`config.mk`:
```
export PLATFORM = asap7
export DESIGN_NAME = rf_write_arbiter
export DESIGN_NICKNAME = d
export VERILOG_FILES = /design/src/rtl/rf_pkg.sv /design/src/rtl/rf_wr_slot.sv /design/src/rtl/rf_write_arbiter.sv
export SDC_FILE = /design/constraint.sdc
export NUM_CORES = 1
export LEC_CHECK = 0
export BUFFER_PORTS_ARGS = -buffer_cell BUFx2_ASAP7_75t_R
export CAP_MARGIN = 5
export CORE_MARGIN = 2.5
export CORE_UTILIZATION = 50
export CORNER = WC
export DETAILED_ROUTE_END_ITERATION = 12
export PLACE_DENSITY = 0.83
export SETUP_SLACK_MARGIN = 2.0
export SLEW_MARGIN = 20
export SYNTH_ARGS = -nofsm -noshare
export SYNTH_HDL_FRONTEND = slang
export SYNTH_SLANG_ARGS = --single-unit
```
`constraint.sdc`:
```
# times in ps, capacitances in fF
create_clock -name Clk -period 615 [get_ports Clk]
set_clock_uncertainty 5 [all_clocks]
set_input_delay 92.25 -clock Clk [delete_from_list [all_inputs] [get_ports Clk]]
set_output_delay 92.25 -clock Clk [all_outputs]
set_load 3 [all_outputs]
```
`src/rtl/rf_pkg.sv`:
```
// rf_pkg: shared definitions for the register-file write arbiter.
//   RF_AW / RF_DW   register address / data widths
//   SRC_ALU/SRC_MEM slot index of each writeback source
//   wr_req_t        one pending write request {addr, data}
package rf_pkg;

  localparam int RF_AW = 5;
  localparam int RF_DW = 32;

  localparam int SRC_ALU = 0;
  localparam int SRC_MEM = 1;

  typedef struct packed {
    logic [RF_AW-1:0] addr;
    logic [RF_DW-1:0] data;
  } wr_req_t;

endpackage

```
`src/rtl/rf_wr_slot.sv`:
```
// rf_wr_slot: one-entry holding register for a pending RF write.
// Ports:
//   clk, rst        clock, asynchronous active-high reset (clears vld only)
//   load            capture addr_in/data_in, slot becomes valid
//   drain           slot was granted this cycle; clears unless reloaded
//   addr_in/data_in incoming request
//   cmp1/cmp2       read addresses to compare against the held address
//   vld/addr/data   slot contents
//   hit1/hit2       slot valid and holds cmp1 / cmp2
module rf_wr_slot #(
  parameter int AW = 5,
  parameter int DW = 32
) (
  input  logic          clk,
  input  logic          rst,
  input  logic          load,
  input  logic          drain,
  input  logic [AW-1:0] addr_in,
  input  logic [DW-1:0] data_in,
  input  logic [AW-1:0] cmp1,
  input  logic [AW-1:0] cmp2,
  output logic          vld,
  output logic [AW-1:0] addr,
  output logic [DW-1:0] data,
  output logic          hit1,
  output logic          hit2
);

  // A reload in the drain cycle wins, so the slot stays valid.
  always_ff @(posedge clk or posedge rst) begin
    if (rst) begin
      vld <= 1'b0;
    end else if (load) begin
      vld <= 1'b1;
    end else if (drain) begin
      vld <= 1'b0;
    end
  end

  // Payload is only meaningful while vld is set, so it carries no reset.
  always_ff @(posedge clk) begin
    if (load) begin
      addr <= addr_in;
      data <= data_in;
    end
  end

  assign hit1 = vld && (addr == cmp1);
  assign hit2 = vld && (addr == cmp2);

endmodule

```
`src/rtl/rf_write_arbiter.sv`:
```
// rf_write_arbiter: shares the RF single write port between the ALU
// writeback (source 0) and the memory-load writeback (source 1).
// Ports:
//   Clk, Reset                 clock, asynchronous active-high reset
//   SrcN_Valid/Addr/Data/Ready valid/ready write request per source
//   Awr, Din, WrEn             registered RF write port
//   Ard1, Ard2 -> Busy1, Busy2 pending-write hazard lookup
//   Conf_Cnt                   saturating count of cycles with both slots full
module rf_write_arbiter #(
  parameter int RF_AW = rf_pkg::RF_AW,
  parameter int RF_DW = rf_pkg::RF_DW,
  parameter int CNT_W = 16
) (
  input  logic             Clk,
  input  logic             Reset,
  input  logic             Src0_Valid,
  input  logic [RF_AW-1:0] Src0_Addr,
  input  logic [RF_DW-1:0] Src0_Data,
  output logic             Src0_Ready,
  input  logic             Src1_Valid,
  input  logic [RF_AW-1:0] Src1_Addr,
  input  logic [RF_DW-1:0] Src1_Data,
  output logic             Src1_Ready,
  output logic [RF_AW-1:0] Awr,
  output logic [RF_DW-1:0] Din,
  output logic             WrEn,
  input  logic [RF_AW-1:0] Ard1,
  input  logic [RF_AW-1:0] Ard2,
  output logic             Busy1,
  output logic             Busy2,
  output logic [CNT_W-1:0] Conf_Cnt
);

  import rf_pkg::*;

  logic [1:0]       vld, gnt, load, hit1, hit2;
  logic [RF_AW-1:0] addr [2];
  logic [RF_DW-1:0] data [2];
  logic             old1;
  logic             any_gnt;
  logic [RF_AW-1:0] gnt_addr;
  logic [RF_DW-1:0] gnt_data;

  rf_wr_slot #(.AW(RF_AW), .DW(RF_DW)) u_slot_alu (
    .clk(Clk), .rst(Reset), .load(load[SRC_ALU]), .drain(gnt[SRC_ALU]),
    .addr_in(Src0_Addr), .data_in(Src0_Data), .cmp1(Ard1), .cmp2(Ard2),
    .vld(vld[SRC_ALU]), .addr(addr[SRC_ALU]), .data(data[SRC_ALU]),
    .hit1(hit1[SRC_ALU]), .hit2(hit2[SRC_ALU])
  );

  rf_wr_slot #(.AW(RF_AW), .DW(RF_DW)) u_slot_mem (
    .clk(Clk), .rst(Reset), .load(load[SRC_MEM]), .drain(gnt[SRC_MEM]),
    .addr_in(Src1_Addr), .data_in(Src1_Data), .cmp1(Ard1), .cmp2(Ard2),
    .vld(vld[SRC_MEM]), .addr(addr[SRC_MEM]), .data(data[SRC_MEM]),
    .hit1(hit1[SRC_MEM]), .hit2(hit2[SRC_MEM])
  );

  // Oldest-first grant; with a single valid slot the age flag is ignored.
  always_comb begin
    gnt = vld;
    if (vld[SRC_ALU] && vld[SRC_MEM]) begin
      gnt          = '0;
      gnt[SRC_MEM] = old1;
      gnt[SRC_ALU] = !old1;
    end
  end

  // A slot refills in the same cycle it drains, giving 1 request/cycle.
  assign Src0_Ready    = !Reset && (!vld[SRC_ALU] || gnt[SRC_ALU]);
  assign Src1_Ready    = !Reset && (!vld[SRC_MEM] || gnt[SRC_MEM]);
  assign load[SRC_ALU] = Src0_Valid && Src0_Ready;
  assign load[SRC_MEM] = Src1_Valid && Src1_Ready;

  assign any_gnt  = |gnt;
  assign gnt_addr = gnt[SRC_MEM] ? addr[SRC_MEM] : addr[SRC_ALU];
  assign gnt_data = gnt[SRC_MEM] ? data[SRC_MEM] : data[SRC_ALU];

  // Age flag: a slot left waiting is older than whatever the other slot
  // loads now. Simultaneous fresh loads make slot 0 the older one; the
  // explicit clear matters when a stale old1 survived a single-slot period.
  always_ff @(posedge Clk or posedge Reset) begin
    if (Reset) begin
      old1 <= 1'b0;
    end else if (vld[SRC_MEM] && !gnt[SRC_MEM] && load[SRC_ALU]) begin
      old1 <= 1'b1;
    end else if (vld[SRC_ALU] && !gnt[SRC_ALU] && load[SRC_MEM]) begin
      old1 <= 1'b0;
    end else if (load[SRC_ALU] && load[SRC_MEM]) begin
      old1 <= 1'b0;
    end
  end

  // Write-port register. Register 0 writes are consumed but never issued;
  // address/data are zeroed so the port shows no stale target.
  always_ff @(posedge Clk or posedge Reset) begin
    if (Reset) begin
      WrEn <= 1'b0;
      Awr  <= '0;
      Din  <= '0;
    end else if (any_gnt && (gnt_addr != '0)) begin
      WrEn <= 1'b1;
      Awr  <= gnt_addr;
      Din  <= gnt_data;
    end else if (any_gnt) begin
      WrEn <= 1'b0;
      Awr  <= '0;
      Din  <= '0;
    end else begin
      WrEn <= 1'b0;
    end
  end

  always_ff @(posedge Clk or posedge Reset) begin
    if (Reset) begin
      Conf_Cnt <= '0;
    end else if (vld[SRC_ALU] && vld[SRC_MEM] && !(&Conf_Cnt)) begin
      Conf_Cnt <= Conf_Cnt + 1'b1;
    end
  end

  // Hazard lookup covers both slots and the write already on the port.
  assign Busy1 = (Ard1 != '0) && ((|hit1) || (WrEn && (Awr == Ard1)));
  assign Busy2 = (Ard2 != '0) && ((|hit2) || (WrEn && (Awr == Ard2)));

endmodule

```
==> results.json <==
{
  "cellLeakagePower_uw": 1.23,
  "maxCapViolations": 0,
  "p_int_uw": 450,
  "finalSetupViolCount": 0,
  "path_class": "reg -> out",
  "vias": 6317,
  "ys_types": 36,
  "synth-seq-cells": 131,
  "r2r_cells": 6,
  "power_frac_seq_pct": 39.3,
  "fin_crit_sh_pct": 96.6,
  "p_clk_share_pct": 35.1,
  "async_reset_ff_share_pct": 43.5,
  "ctsRootBufferMaster": "BUFx4",
  "fp.dieArea_um2": 332,
  "ant_nets": 0,
  "yosysTopAreaCell": "DFFASRHQNx1",
  "hold_path_end": "u_slot_mem.data[9]",
  "rows": 48,
  "period_needed_ps": 594,
  "postSynthCellCount": 598,
  "numCtsBuffers": 17,
  "place_ws_ps": 119,
  "antennaDiodeCount": 0,
  "vias_per_cell": 6.37,
  "fmax_mhz": 1680,
  "crit_arrival_ps": 497,
  "track_usage_pct": 7.56,
  "reg2reg_from": "u_slot_alu.vld",
  "maxSlewViolCount": 0,
  "status": "complete, no violations",
  "avgSynthCellArea_um2": 0.146,
  "layout.nets": 971,
  "synth.cell_area_um2": 87.3,
  "hpwl_um": 1510,
  "hold_start": "Src1_Data[9]",
  "critPathRequiredTime_ps": 518,
  "drtPass1Iterations": 4,
  "rsz0062_at_grt": "false",
  "clock-sinks": 131,
  "whs_path_depth": 4,
  "path_max_fanout": 4,
  "drive_above_1_share_pct": 41.7,
  "ys_warn_count": 1,
  "p_switching_uw": 199,
  "clk_pin_slew_ps": 23,
  "drt-total-wl_um": 2060,
  "start_util_pct": 51.2,
  "place.gp.congestion": 0.567,
  "route.detailed.drc": 0,
  "grt_pass1_vias": 6176,
  "first_iter_violations": 145,
  "ir_drop_mv": 1.92,
  "yosys.area.top_type_share_pct": 24.7,
  "clock_latency_ps": 125,
  "cp-end-kind": "primary output",
  "coreArea_um2": 171,
  "grt_max_degree": 38,
  "port-buffer-count": 145,
  "cts_tree": "built",
  "setup_tns_ps": 0,
  "slew_headroom_pct": 31.9,
  "r2r_end": "Din[10]",
  "wl_per_cell_um": 2.07,
  "clockBufferDepth": 2,
  "yosysSeqAreaShare_pct": 49.4,
  "gr-total-overflow": 0,
  "fp.dieH_um": 18.2,
  "hold_class": "in -> reg",
  "reg2reg_slack_ps": 103,
  "synth_area_leaders": "DFFASRHQNx1, DFFHQNx1, AO21x1",
  "final_hold_viol_count": 0,
  "io_pins": 146,
  "die_w_um": 18.2,
  "p_per_area_nw_per_um2": 5670,
  "tightest_slew_ps": 218,
  "final.setup.worst_slack_ps": 21.0,
  "combPwrFrac_pct": 25.5,
  "synth_flop_cell": "DFFHQNx1",
  "h-tree-depth": 4,
  "swShare_pct": 30.6,
  "worst_setup_path_start_kind": "flop",
  "grt_pass1_wl_um": 3190,
  "syn_to_final_growth_pct": 31.4
}
-- cells by family after synthesis --
| family | count (synthesis) | synth area share, % |
|---|---|---|
| other | 1 | 0.0501 |
| AO/OA/AOI/OAI | 170 | 20.2 |
| AND/OR/NAND/NOR | 161 | 16.7 |
| XOR/XNOR | 37 | 6.89 |
| flip-flops | 131 | 49.4 |
| buffers and inverters | 98 | 6.64 |
-- state kept, by name, summed over array words and instances (netlist names) --
| register | count |
|---|---|
| Din | 32 |
| old1 | 1 |
| Conf_Cnt | 16 |
| u_slot_alu.addr | 5 |
| Awr | 5 |
| u_slot_mem.addr | 5 |
| u_slot_mem.data | 32 |
| u_slot_mem.vld | 1 |
| WrEn | 1 |
| u_slot_alu.data | 32 |
| u_slot_alu.vld | 1 |
-- power groups by stage --
stage | clock network [uW] | logic (uW) | registers (uW)
2_1_floorplan | 0 | 119 | 256
3_5_place_dp | 0 | 155 | 262
3_3_place_gp | 0 | 153 | 261
4_1_cts | 230 | 164 | 257
5_1_grt | 238 | 174 | 258
6_report | 229 | 166 | 256
-- metal layers --
metal | vias to the layer above | part of all wire (%) | GRT usage (%) | wire length [um]
M3 | 391 | 48 | 15.2 | 990
M6 | 0 | 0 | 0 | 0
M4 | 113 | 11 | 3.56 | 232
M2 | 3327 | 33 | 14.5 | 673
M1 | 2486 | - | - | -
M5 | 0 | 7.8 | 3.95 | 161
M7 | - | 0 | 0 | 0
-- worst max path at each step --
stage                            start                 end  cells after the start
floorplan                        Reset  u_slot_mem.data[9]                      6
global placement        u_slot_alu.vld             Din[13]                      6
detailed placement      u_slot_alu.vld              Awr[3]                      6
CTS                 u_slot_mem.addr[3]               Busy1                      6
global route        u_slot_alu.addr[4]               Busy1                      6
finish              u_slot_alu.addr[4]               Busy1                      6
-- cell usage in the layout (no fill, tap or decap), drive strengths merged, types with 7 or more instances in the layout --
master	instances
OR3	7
DFFHQN	74
XNOR2	23
AO21	112
AND2	43
DFFASRHQN	57
BUF	265
INV	71
NOR2	80
TIEHI	57
OR4	9
XOR2	14
OAI22	32
-- what timing repair did --
action	in CTS	in global routing
setup endpoints to repair	1	1
endpoints found under the hold margin	94	0
pin swaps	0	0
setup buffers	4	8
resized for setup	0	0
hold buffers	74	0
-- worst max-delay path: stages, from the launching register on --
cell,delay [ps]
DFFHQNx1,102
XNOR2x2,66
OR4x1,51
OR3x1,44
OA211x2,58
NOR2x1,18
BUFx2,35
-- Yosys cell counts, types with 4 or more instances --
cell         count
INVx1           62
XNOR2x2         17
XOR2x2          14
AOI21x1          4
OAI22x1         32
OA21x2           5
BUFx3            4
DFFHQNx1        74
AO221x1          5
OR4x1            6
DFFASRHQNx1     57
NOR2x1          80
AND3x1           5
BUFx2           24
AND2x2          42
XNOR2x1          6
BUFx6f           4
AO21x1         112
OAI21x1          6
OR3x1            7
-- layout make-up --
cell class                      instances  area [um^2]
Clock buffer                           20         4.68
Timing Repair Buffer                  245         18.5
Clock inverter                         12         2.04
Tie cell                               57         2.49
Tap cell                               96         2.80
Inverter                               63         2.80
Multi-Input combinational cell        368         38.3
Sequential cell                       131         43.2
Fill cell                             821         56.0
-- stage by stage --
stage | cells | hold WS (ps) | cell area [um^2] | utilization [%] | total power [uW]
finish | 992 | 11.4 | 115 | 67.2 | 651
global route | 992 | 3.06 | 115 | 67.2 | 670
CTS | 982 | 9.04 | 114 | 66.7 | 651
floorplan | 654 | 74.6 | 89.8 | - | 375
detailed placement | 872 | 77.4 | 101 | 59.4 | 417
global placement | 872 | 77.8 | 101 | 59.4 | 414
No activity file was read; power rests on OpenSTA's default activity.
